$ cat src/rtl/cpu_types_pkg.sv
// Shared types for the cache-to-memory path: word type, RAM handshake
// states and the request arbiter's FSM encoding.
package cpu_types_pkg;

    typedef logic [31:0] word_t;

    typedef enum logic [1:0] {
        FREE   = 2'd0,
        BUSY   = 2'd1,
        ACCESS = 2'd2,
        ERROR  = 2'd3
    } ramstate_t;

    typedef enum logic [1:0] {
        IDLE   = 2'd0,
        IFETCH = 2'd1,
        DREAD  = 2'd2,
        DWRITE = 2'd3
    } arb_state_t;

endpackage

$ cat src/rtl/mem_request_arbiter.sv
// Memory-side responder for one core's instruction and data caches: arbitrates
// the two request streams onto a single-ported RAM and acks via iwait/dwait.
module mem_request_arbiter
    import cpu_types_pkg::*;
#(
    parameter int unsigned MAX_D_STREAK   = 4,
    parameter int unsigned TIMEOUT_CYCLES = 64
) (
    input  logic      CLK,
    input  logic      nRST,
    input  logic      iREN,
    input  word_t     iaddr,
    output logic      iwait,
    output word_t     iload,
    input  logic      dREN,
    input  logic      dWEN,
    input  word_t     daddr,
    input  word_t     dstore,
    output logic      dwait,
    output word_t     dload,
    output logic      ramREN,
    output logic      ramWEN,
    output word_t     ramaddr,
    output word_t     ramstore,
    input  word_t     ramload,
    input  ramstate_t ramstate,
    output logic      mem_err
);

    localparam int SW = $clog2(MAX_D_STREAK + 1);
    localparam int TW = $clog2(TIMEOUT_CYCLES + 1);
    localparam logic [SW-1:0] STREAK_MAX = SW'(MAX_D_STREAK);
    localparam logic [TW-1:0] TMO_LIMIT  = TW'(TIMEOUT_CYCLES);

    arb_state_t    state_q,  state_d;
    logic [SW-1:0] streak_q, streak_d;
    logic [TW-1:0] tmo_q,    tmo_d;
    logic          err_q,    err_d;
    logic          req_live;

    assign iload   = ramload;
    assign dload   = ramload;
    assign mem_err = err_q;

    always_comb begin
        state_d  = state_q;
        streak_d = streak_q;
        tmo_d    = tmo_q;
        err_d    = err_q;
        iwait    = 1'b1;
        dwait    = 1'b1;
        ramREN   = 1'b0;
        ramWEN   = 1'b0;
        ramaddr  = '0;
        ramstore = '0;
        req_live = 1'b0;

        case (state_q)
            IDLE: begin
                tmo_d = '0;
                // Data wins unless it has starved a pending fetch for a full streak.
                if ((dREN || dWEN) && !(iREN && streak_q == STREAK_MAX))
                    state_d = dWEN ? DWRITE : DREAD;
                else if (iREN)
                    state_d = IFETCH;
            end
            IFETCH: begin
                ramREN   = 1'b1;
                ramaddr  = iaddr;
                req_live = iREN;
            end
            DREAD: begin
                ramREN   = 1'b1;
                ramaddr  = daddr;
                req_live = dREN;
            end
            DWRITE: begin
                ramWEN   = 1'b1;
                ramaddr  = daddr;
                ramstore = dstore;
                req_live = dWEN;
            end
            default: state_d = IDLE;
        endcase

        if (state_q != IDLE) begin
            if (!req_live) begin
                state_d = IDLE;
            end else if (ramstate == ACCESS) begin
                state_d = IDLE;
                if (state_q == IFETCH) begin
                    iwait    = 1'b0;
                    streak_d = '0;
                end else begin
                    dwait = 1'b0;
                    if (!iREN)
                        streak_d = '0;
                    else if (streak_q != STREAK_MAX)
                        streak_d = streak_q + SW'(1);
                end
            end else if (ramstate == ERROR) begin
                err_d   = 1'b1;
                state_d = IDLE;
            end else if (tmo_q + TW'(1) == TMO_LIMIT) begin
                // Abort without ack; the requester is still waiting and re-arbitrates.
                err_d   = 1'b1;
                state_d = IDLE;
            end else begin
                tmo_d = tmo_q + TW'(1);
            end
        end
    end

    always_ff @(posedge CLK or negedge nRST) begin
        if (!nRST) begin
            state_q  <= IDLE;
            streak_q <= '0;
            tmo_q    <= '0;
            err_q    <= 1'b0;
        end else begin
            state_q  <= state_d;
            streak_q <= streak_d;
            tmo_q    <= tmo_d;
            err_q    <= err_d;
        end
    end

endmodule

$ cat config.mk
export PLATFORM = ihp-sg13g2
export DESIGN_NAME = mem_request_arbiter
export DESIGN_NICKNAME = d
export VERILOG_FILES = /design/src/rtl/cpu_types_pkg.sv /design/src/rtl/mem_request_arbiter.sv
export SDC_FILE = /design/constraint.sdc
export NUM_CORES = 1
export LEC_CHECK = 0
export BUFFER_PORTS_ARGS = -buffer_cell sg13g2_buf_2
export CAP_MARGIN = 20
export CORE_ASPECT_RATIO = 0.8
export CORE_UTILIZATION = 34
export CTS_CLUSTER_DIAMETER = 30
export DETAILED_ROUTE_END_ITERATION = 7
export HOLD_SLACK_MARGIN = 0.1
export MAX_ROUTING_LAYER = Metal4
export PLACE_DENSITY = 0.92
export SLEW_MARGIN = 10
export SYNTH_ARGS = -nofsm -noshare
export SYNTH_HDL_FRONTEND = slang
export SYNTH_SLANG_ARGS = --single-unit
$ cat constraint.sdc
create_clock -name CLK -period 1.25 [get_ports CLK]
set_input_delay 0.25 -clock CLK [delete_from_list [all_inputs] [get_ports CLK]]
set_output_delay 0.25 -clock CLK [all_outputs]
set_load 0.01 [all_outputs]
# Word level (Yosys, flattened, before mapping)
# Index checks and enable logic that the tools add are counted.
# Widths: inputs -> output; s select.
totals:
  inputBits: 135
  output_inout_bits: 133
  word_cells: 60
  ff_bits: 13
classes:
  n_eq_ne: 9
  reduce_logical: 11
  n_mux: 33
  addsub: 2
  n_bitwise: 1
ops:
  columns: ["op", "count"]
  rows:
  - ["$pmux 32 s2", 1]
  - ["$mux 7", 6]
  - ["$mux 32", 1]
  - ["$mux 2", 8]
  - ["$mux 1", 13]
  - ["$mux 3", 3]
  - ["$eq 2x2->1 const B", 4]
  - ["$reduce_and 4->1", 2]
  - ["$add 7x1->7 const B", 1]
  - ["$eq 7x7->1 const B", 1]
  - ["$reduce_bool 2->1", 2]
  - ["$reduce_or 2->1", 2]
  - ["$add 3x1->3 const B", 1]
  - ["$eq 3x3->1 const B", 1]
  - ["$ne 3x1->1 const B", 1]
  - ["$ne 3x3->1 const B", 1]
  - ["$pmux 1 s3", 1]
  - ["$eq 2x1->1 const B", 1]
  - ["$logic_and 1x1->1", 2]
  - ["$logic_not 2->1", 1]
  - ["$logic_not 1->1", 1]
  - ["$logic_or 1x1->1", 1]
  - ["$not 1->1", 1]

# Depth between registers and ports, before layout
# Gate-level depths: netlist of the first run.
logic_depth:
  ltp_word: 11
  mapped_depth: 8
  ltp_nobuf: 4

# Least setup slack after synthesis of the first run
# No wires, ideal clock.
synth_timing:
  path_type: "register -> register"
  from: "register state_q[0]"
  to: "register tmo_q[5]"
  n_path_buf: 3
  path_stages_with_launch: 8
  t_required_ns: 1.112
  arrival_ns: 0.868
  setup_time_ns: 0.138
  setup_slack_ns: 0.244
  synth_period_minus_slack_ns: 1.006
  cell_sequence: "dfrbpq_1 buf_8 mux2_1 a22oi_1 buf_8 buf_8 nor2_1 a221oi_1"
synth_between:
  elab_chain_len: 7
  word_cells_on_any_way: 12
  cone_classes: "3 x eq/ne; 7 x mux; 2 x reduce/logical"
synth_lines:
  columns: ["element", "line", "source"]
  rows:
  - ["start: declaration", "mem_request_arbiter.sv:35", "arb_state_t state_q, state_d;"]
  - ["start signal: assignment", "mem_request_arbiter.sv:121", "state_q <= state_d;"]
  - ["$logic_not 2->1", "mem_request_arbiter.sv:58", "case (state_q)"]
  - ["$mux 7", "mem_request_arbiter.sv:58", null]
  - ["$mux 7", "mem_request_arbiter.sv:104", "end else if (tmo_q + TW'(1) == TMO_LIMIT) begin"]
  - ["$mux 7", "mem_request_arbiter.sv:101", "end else if (ramstate == ERROR) begin"]
  - ["$mux 7", "mem_request_arbiter.sv:89", "end else if (ramstate == ACCESS) begin"]
  - ["$mux 7", "mem_request_arbiter.sv:87", "if (!req_live) begin"]
  - ["$mux 7 *", "mem_request_arbiter.sv:86", "if (state_q != IDLE) begin"]
  - ["via tmo_d[5]", "mem_request_arbiter.sv:37", "logic [TW-1:0] tmo_q, tmo_d;"]
  - ["end signal: assignment", "mem_request_arbiter.sv:123", "tmo_q <= tmo_d;"]
  - ["end: declaration", "mem_request_arbiter.sv:37", null]
# The timed path passes the listed nets; every way through them passes the cells marked *.
# A chain may end at the register's enable or synchronous reset.

# Final worst setup path of the first run
layout_timing:
  from: "register state_q[0]"
  to: "output port iwait"
layout_between:
  elab_chain_len: 5
  word_cells_on_any_way: 9
  cone_classes: "3 x eq/ne; 5 x mux; 1 x reduce/logical"
layout_lines:
  columns: ["element", "line", "source"]
  rows:
  - ["$eq 2x1->1", "mem_request_arbiter.sv:58, mem_request_arbiter.sv:91", null]
  - ["$mux 1", "mem_request_arbiter.sv:91", "if (state_q == IFETCH) begin"]
  - ["$mux 1", "mem_request_arbiter.sv:89", null]
  - ["$mux 1", "mem_request_arbiter.sv:87", null]
  - ["$mux 1 *", "mem_request_arbiter.sv:86", null]
  - ["end: declaration", "mem_request_arbiter.sv:13", "output logic iwait,"]
# Mark *: on every way between the ends. The rest lies on a longest branch, timed or not.

==> impl_metrics.py, run 1 <==
metrics = {
    "status": {
        "run_status": "complete, no violations",
    },
    "logic_synthesis": {
        "postSynthAreaPerCell_sq_um": 10.7,
        "netlist_area_sq_mm": 0.00302,
        "ys_ff_latch": 13,
        "yosysSeqAreaShare": 0.211,
        "yosysUniqueCellTypes": 27,
        "syn_nets": 418,
        "syn_inst": 283,
        "ys_top_cells_by_area": "dfrbpq_1, buf_1, a22oi_1, and2_1, inv_1",
        "yosysTopAreaCell": "dfrbpq_1",
        "synth-main-ff-cell": "dfrbpq_1",
        "ys_warn_count": 1,
        "synth_most_common_cell": "buf_1",
        "synth_top_area_share": 0.211,
        "synth_commonest_cells": "buf_1, inv_1, and2_1",
    },
    "clocking": {
        "clock_sinks": 13,
        "cts_tree": "built",
        "clock_path_buffers": 2,
        "clkLatencyLatePin_ns": 0.18,
        "path_clk_slew_ns": 0.05,
        "root_buffer": "buf_4",
        "h-tree-depth": 1,
        "cts_made_buffers": 3,
    },
    "worst_setup_path": {
        "cpMostUsedCell": "buf_2",
        "cp.arrival_ns": 0.94,
        "slowest_stage": "dfrbpq_2",
        "path_cells": "nor2b_2, buf_2, nand2_1, or2_1, buf_2",
        "r2r_cells": 5,
        "worst-r2r-setup-slack_ns": 0.13,
        "path_class": "flip-flop to output pin",
        "worstPathRequired_ns": 1.00,
        "crit_path_max_incr_delay_ns": 0.21,
        "worstSetupEndpointType": "output pin",
        "critPathLaunchType": "flip-flop",
        "cp_max_fo": 5,
    },
    "final_layout": {
        "layout-drive-gt1-share": 0.477,
        "antenna_cells": 0,
        "fin_util": 0.513,
        "area_delta_synth_final_pct": 41.2,
        "nets": 543,
    },
    "pwr": {
        "p_leak_nw": 281,
        "pwr_density_cell_mw_per_mm2": 644,
        "power_mw": 2.74,
        "p_int_mw": 1.65,
        "p_sw_mw": 1.09,
        "combPwrFrac": 0.667,
        "power_frac_clock": 0.067,
        "sw_frac_of_total": 0.398,
        "peakVddDrop_mv": 5.22,
        "p_seq_frac": 0.266,
    },
    "timing": {
        "grt_setup_unrepaired": "true",
        "hold_violations": 0,
        "finalMaxSlewViolations": 0,
        "drv_fanout": 0,
        "finalSetupViolations": 0,
        "fin_crit_sh": 0.951,
        "period_minus_slack_ns": 1.19,
        "max_clock_freq_mhz": 841,
        "fin_skew_ns": 0.00632,
        "slew-limit-headroom": 0.888,
        "worst_pin_slew_ns": 0.282,
        "finalSetupTns_ns": 0,
    },
    "floorplan": {
        "die_h_microns": 119,
        "coreArea_sq_mm": 0.00831,
        "die_area_sq_mm": 0.0167,
        "rows": 21,
        "tap_cells": 0,
        "die_x_microns": 140,
        "io_pins": 268,
        "start_util": 0.363,
    },
    "global_route": {
        "grt_pass1_wl_microns": 15700,
        "grt_overflow": 0,
        "grt_max_degree": 9,
        "grt_pass1_vias": 2134,
        "grtUsageTotal": 0.116,
        "antenna_found_initial": 0,
    },
    "place": {
        "dp_hpwl_microns": 9880,
        "io_buffers": 171,
        "globalplace.congestion": 0.696,
    },
    "flow_run": {
        "cap_violations": 0,
    },
    "min_path": {
        "hp-class": "primary input to asynchronous set/reset pin",
    },
    "route": {
        "drt_wl_total_microns": 11200,
        "via_per_inst": 5.45,
        "final_antenna_net_count": 0,
        "drt_first_pass_iters": 6,
        "drcViolationCount": 0,
        "wl_per_cell_microns": 27.5,
        "dr_total_vias": 2217,
        "drtIter0Drc": 73,
    },
}
==> cell usage in the layout, fill, tap and decap left out, drive strengths merged, types with 5 or more instances in the layout <==
master  instances
a221oi          5
nand2           8
dfrbpq         13
nor3           12
a22oi          33
o21ai           7
buf           205
inv            42
and2           34
nand2b         11
or2             5
or3             7
==> per-stage QoR <==
step / worst slack (ns) / hold slack [ns] / std cells / cell area [sq um]
2_1_floorplan: 0.244 / 0.267 / 283 / 3020
3_3_place_gp: 0.149 / 0.281 / 401 / 4110
3_5_place_dp: 0.0738 / 0.273 / 401 / 4110
4_1_cts: 0.00220 / 0.292 / 405 / 4170
5_1_grt: -0.00214 / 0.291 / 407 / 4260
6_report: 0.0615 / 0.297 / 407 / 4260
==> power by group through the flow <==
stage          logic, mW  registers [mW]  clock network [mW]
2_1_floorplan       1.08           0.714                   0
3_3_place_gp        1.63           0.728                   0
3_5_place_dp        1.68           0.733                   0
4_1_cts             1.70           0.726               0.190
5_1_grt             2.00           0.736               0.206
6_report            1.83           0.730               0.184
==> timing repair <==
item / CTS / global route
resized for setup: 6 / 16
pin swaps: 0 / 1
hold buffers: 0 / 0
setup buffers: 0 / 2
setup endpoints to repair: 28 / 58
==> area by class of cell <==
class | count | area [sq um]
clock buffers | 3 | 43.5
clock inverters | 1 | 5.44
fillers | 515 | 4040
inverters | 41 | 223
multi-input cells | 147 | 1480
flip-flops and latches | 13 | 640
repair buffers | 202 | 1870
==> metal layers <==
layer,vias up,GRT usage,wire (microns),share of wire
Metal5,-,-,0,0
Metal4,0,0.00450,279,0.025
Metal3,80,0.136,5170,0.46
Metal2,1017,0.202,5760,0.51
Metal1,1120,-,-,-
==> cells by family (layout without fill, tap and decap cells) <==
group,count (synthesis),in the layout,share of synthesized area
multiplexers,1,1,0.00601
AND/OR/NAND/NOR,94,94,0.295
flip-flops,13,13,0.211
buffers and inverters,123,247,0.299
XOR/XNOR,1,1,0.00481
AO/OA/AOI/OAI,51,51,0.184
==> flip-flops by register name, indices dropped and copies added, names as in the netlist <==
name	cells
mem_err	1
state_q	2
tmo_q	7
streak_q	3
==> worst max-delay path: cells and delay by family (launching register included) <==
kind | cells | cell delay, ns
simple gates | 3 | 0.34
buf+inv | 2 | 0.21
flops | 1 | 0.21
==> worst paths after layout <==
check,end,startpoint
setup / recovery,iwait,state_q[0]
hold / removal,tmo_q[6],nRST
setup reg to reg,tmo_q[5],state_q[1]
hold reg to reg,mem_err,mem_err
max in group asynchronous,tmo_q[0],nRST
min in group CLK,mem_err,mem_err
No activity file was read; power rests on OpenSTA's default activity.
==> run 2: changes to the inputs <==
- CELL_PAD_IN_SITES_DETAIL_PLACEMENT: not set -> 0
- CELL_PAD_IN_SITES_GLOBAL_PLACEMENT: not set -> 1
- CORE_UTILIZATION: 34 -> 20
- PLACE_DENSITY: 0.92 -> 0.9
==> run 2 against run 1 <==
Net effect:
- register-to-register slack barely moved
- sequential cell count unchanged
- first-iteration DRC count up 75%
- power fell by 0.30%
- via count is 2.9% lower
- clock skew about the same
- sequential share of layout area is essentially flat
- critical path depth down 1
- clock power grew 3%
==> impl_metrics.py, run 2 (synthesis gave the netlist of run 1 again) <==
metrics = {
    "worst_setup_path": {
        "worstSetupEndpoint": "iwait",
        "worst-r2r-setup-slack_ns": 0.14,
        "r2r_start": "state_q[0]",
        "path_class": "flip-flop to output pin",
        "r2r_cells": 6,
        "critPathLaunchType": "flip-flop",
        "worstSetupEndpointType": "output pin",
        "cp.arrival_ns": 0.94,
        "cp_max_fo": 4,
        "startpoint": "state_q[0]",
        "r2r-end": "tmo_q[5]",
        "worstPathRequired_ns": 1.00,
    },
    "clocking": {
        "cts_tree": "built",
        "clock_sinks": 13,
        "h-tree-depth": 1,
        "cts_made_buffers": 3,
        "clkLatencyLatePin_ns": 0.18,
        "root_buffer": "buf_4",
        "hold_buffers": 0,
        "path_clk_slew_ns": 0.05,
        "clock_path_buffers": 2,
    },
    "floorplan": {
        "die_h_microns": 145,
        "die_area_sq_mm": 0.0250,
        "die_x_microns": 172,
        "io_pins": 268,
        "start_util": 0.209,
        "rows": 28,
        "coreArea_sq_mm": 0.0145,
        "tap_cells": 0,
    },
    "timing": {
        "max_clock_freq_mhz": 842,
        "drv_fanout": 0,
        "fin_skew_ns": 0.00625,
        "period_minus_slack_ns": 1.19,
        "hold_violations": 0,
        "fin_crit_sh": 0.950,
        "finalSetupViolations": 0,
        "worst_pin_slew_ns": 0.241,
        "grt_setup_unrepaired": "true",
        "slew-limit-headroom": 0.904,
        "finalMaxSlewViolations": 0,
    },
    "route": {
        "drt_first_pass_iters": 4,
        "drtIter0Drc": 128,
        "dr_total_vias": 2153,
        "final_antenna_net_count": 0,
        "drcViolationCount": 0,
        "via_per_inst": 5.24,
        "wl_per_cell_microns": 26.3,
        "drt_wl_total_microns": 10800,
    },
    "place": {
        "globalplace.congestion": 0.624,
        "placed_area_sq_mm": 0.00413,
        "placed_cells": 404,
        "dp_hpwl_microns": 9390,
        "io_buffers": 171,
    },
    "min_path": {
        "hp-class": "primary input to flip-flop",
    },
    "final_layout": {
        "fin_cells": 411,
        "area_delta_synth_final_pct": 41.6,
        "fin_area_sq_mm": 0.00427,
        "fillers": 1021,
        "reg.largest.list": "tmo_q x7, streak_q x3, state_q x2",
        "nets": 547,
        "antenna_cells": 0,
        "largest_register": "tmo_q",
        "final_common_cell": "buf_2",
        "layout_common_cells": "buf_2, inv_1, and2_1, a22oi_1, buf_1",
        "layout-drive-gt1-share": 0.472,
        "largest_reg_flops": 7,
    },
    "pwr": {
        "power_mw": 2.74,
        "p_leak_nw": 657,
        "peakVddDrop_mv": 6.44,
        "pwr_density_cell_mw_per_mm2": 640,
    },
    "global_route": {
        "grt_max_degree": 9,
        "grtUsageTotal": 0.0710,
        "metal4_usage": 0.00159,
        "grt_pass1_wl_microns": 15000,
        "grt_pass1_vias": 2161,
        "grt_overflow": 0,
        "grt_util_metal2": 0.128,
        "antenna_found_initial": 0,
        "grt.busiest_layer": "Metal2",
        "grt_util_metal3": 0.0811,
    },
    "status": {
        "run_status": "complete, no violations",
    },
    "flow_run": {
        "cap_violations": 0,
    },
}
-- run 2: cell count changes in the layout (fill, tap and decap cells not counted) --
cell     delta
buf_2       +1
nand2_2     -1
and2_1      -1
buf_8       -1
nand2_1     +1
buf_1       +4
and2_2      +1
-- run 2: worst max-delay path: stages (launching register included) --
cell and delay (ns):
dfrbpq_2 0.20, nor2b_2 0.14, nand2_1 0.17, or2_1 0.15
buf_2 0.09
-- run 2: timing repair --
item / 4_1_cts / 5_1_grt
resized for setup: 7 / 15
setup buffers: 1 / 2
pin swaps: 0 / 1
endpoints found under the hold margin: 0 / 0
endpoints found under the setup margin: 62 / 62
-- run 2: final cells by class --
class                           instances  area (sq um)  area share
Timing Repair Buffer                  206          1880       0.440
Multi-Input combinational cell        147          1480       0.347
Sequential cell                        13           640       0.150
Inverter                               41           223      0.0522
Clock buffer                            3          43.5      0.0102
Clock inverter                          1          5.44     0.00127
-- run 2: worst min-delay path by stage --
stage | cells past startpoint | slack, ns | startpoint | to
after floorplan | 2 | 0.27 | tmo_q[6] | tmo_q[6]
after global placement | 2 | 0.28 | mem_err | mem_err
after detailed placement | 2 | 0.28 | tmo_q[6] | tmo_q[6]
after CTS | 3 | 0.28 | dWEN | state_q[0]
after global routing | 3 | 0.29 | ramstate[0] | mem_err
final | 3 | 0.29 | ramstate[0] | mem_err
-- run 2: stage by stage --
stage               TNS, ns  hold slack (ns)  worst slack, ns   util
finish                    0            0.291           0.0626  0.295
global route        -0.0327            0.292          -0.0147  0.295
CTS                       0            0.284          0.00186  0.290
detailed placement        0            0.283           0.0881  0.285
global placement          0            0.275           0.0888  0.285
floorplan                 0            0.267            0.244      -
-- run 2: metal layers --
layer,vias up,wire length (microns)
Metal5,-,0
Metal4,0,140
Metal3,41,4740
Metal2,979,5930
Metal1,1133,-
-- run 2: power breakdown --
part | internal [mW] | switching (mW)
clock | 0.0912 | 0.0976
combinational | 0.884 | 0.935
sequential | 0.673 | 0.0548
==> run 3: changes to the inputs <==
- SETUP_SLACK_MARGIN: not set -> 0.1
==> run 3 against run 2 <==
Net effect:
- die area unchanged
- worst setup slack improved by 0.027 ns
- final area increased by 11%
- combinational power increased by 24%
- global-route usage increased by 0.076 points
- maximum frequency increased by 2.4%
- power increased by 15%
- register-to-register slack got worse by 0.03 ns
- worst hold slack about the same
- first-iteration DRC count decreased by 5.5%
- clock skew about the same
==> impl_metrics.py, run 3 (synthesis gave the netlist of run 1 again) <==
metrics = {
    "final_layout": {
        "largest_reg_flops": 7,
        "antenna_cells": 0,
        "area_delta_synth_final_pct": 57.2,
        "nets": 558,
        "layout_common_cells": "buf_2, inv_1, and2_1, a22oi_1, buf_1",
        "fin_util": 0.328,
        "layout-drive-gt1-share": 0.493,
        "final_common_cell": "buf_2",
        "fin_area_sq_mm": 0.00475,
        "reg.largest.list": "tmo_q x7, streak_q x3, state_q x2",
        "largest_register": "tmo_q",
        "fillers": 984,
    },
    "timing": {
        "finalSetupViolations": 0,
        "grt_setup_unrepaired": "true",
        "timing.hold.ws_ns": 0.292,
        "finalSetupTns_ns": 0,
        "finalMaxSlewViolations": 0,
        "worst_pin_slew_ns": 0.236,
        "drv_fanout": 0,
        "hold_violations": 0,
        "max_clock_freq_mhz": 862,
        "fin_crit_sh": 0.928,
        "slew-limit-headroom": 0.906,
        "setup_slack_ns": 0.0900,
        "period_minus_slack_ns": 1.16,
        "fin_skew_ns": 0.00626,
    },
    "floorplan": {
        "io_pins": 268,
        "start_util": 0.209,
        "die_h_microns": 145,
        "coreArea_sq_mm": 0.0145,
        "die_x_microns": 172,
        "rows": 28,
        "die_area_sq_mm": 0.0250,
        "tap_cells": 0,
    },
    "clocking": {
        "cts_made_buffers": 3,
        "root_buffer": "buf_4",
        "clock_path_buffers": 2,
        "path_clk_slew_ns": 0.05,
        "hold_buffers": 0,
        "clock_sinks": 13,
        "clkLatencyLatePin_ns": 0.18,
        "cts_tree": "built",
        "h-tree-depth": 1,
    },
    "route": {
        "drtIter0Drc": 121,
        "via_per_inst": 5.15,
        "drt_first_pass_iters": 4,
        "drcViolationCount": 0,
        "dr_total_vias": 2174,
        "wl_per_cell_microns": 26.1,
        "drt_wl_total_microns": 11000,
        "final_antenna_net_count": 0,
    },
    "worst_setup_path": {
        "worstSetupEndpointType": "output pin",
        "cp_max_fo": 8,
        "worstSetupEndpoint": "ramaddr[23]",
        "r2r-end": "tmo_q[5]",
        "r2r_start": "state_q[0]",
        "r2r_cells": 7,
        "worst-r2r-setup-slack_ns": 0.11,
        "worstPathRequired_ns": 1.00,
        "path_class": "flip-flop to output pin",
        "cp.arrival_ns": 0.91,
        "critPathLaunchType": "flip-flop",
        "startpoint": "state_q[0]",
    },
    "place": {
        "dp_hpwl_microns": 9390,
        "placed_area_sq_mm": 0.00413,
        "io_buffers": 171,
        "dp_slack_ns": 0.0881,
        "globalplace.congestion": 0.624,
    },
    "status": {
        "run_status": "complete, no violations",
    },
    "global_route": {
        "grt_pass1_vias": 2167,
        "grt_max_degree": 9,
        "antenna_found_initial": 0,
        "grt_pass1_wl_microns": 15200,
        "grt_overflow": 0,
        "grtUsageTotal": 0.0718,
    },
    "flow_run": {
        "cap_violations": 0,
    },
    "pwr": {
        "p_leak_nw": 644,
        "peakVddDrop_mv": 6.96,
        "pwr_density_cell_mw_per_mm2": 665,
    },
    "min_path": {
        "hp-class": "primary input to flip-flop",
    },
}
run 3: worst min path at each step:
stage | from | endpoint | slack (ns) | cells past startpoint
after floorplan | tmo_q[6] | tmo_q[6] | 0.27 | 2
after global placement | mem_err | mem_err | 0.28 | 2
after detailed placement | tmo_q[6] | tmo_q[6] | 0.28 | 2
after CTS | dWEN | state_q[0] | 0.28 | 3
after global routing | ramstate[0] | mem_err | 0.29 | 3
final | dWEN | state_q[0] | 0.29 | 3
run 3: area by class of cell:
type	instances	area, sq um	area share
clock buffers	3	43.5	0.00917
inverters	41	223	0.0470
clock inverters	1	5.44	0.00115
multi-input cells	147	1510	0.318
flip-flops and latches	13	640	0.135
repair buffers	217	2330	0.490
run 3: power by group:
group          switching (mW)  internal (mW)
sequential             0.0521          0.673
clock                  0.0934         0.0911
combinational            1.01           1.24
run 3: what timing repair did:
| item | 4_1_cts | 5_1_grt |
|---|---|---|
| setup buffers | 3 | 11 |
| gates resized for setup | 31 | 22 |
| setup endpoints to repair | 68 | 77 |
| pin swaps | 12 | 54 |
run 3: metal layers:
metal,GRT usage,vias up,routed length [microns]
Metal1,-,1154,-
Metal2,0.131,975,6130
Metal5,-,-,0
Metal4,0.00159,0,168
Metal3,0.0808,45,4720
run 3: through the flow:
stage	power [mW]	cells
global placement	2.40	404
global route	3.39	422
detailed placement	2.42	404
floorplan	1.80	283
CTS	2.84	411
finish	3.16	422
run 3: worst max-delay path: stages, from the launching register on:
cell and delay (ns):
dfrbpq_2 0.20, nor2b_2 0.14, buf_8 0.12, buf_16 0.08, a22oi_1 0.05, inv_1 0.05
buf_2 0.08
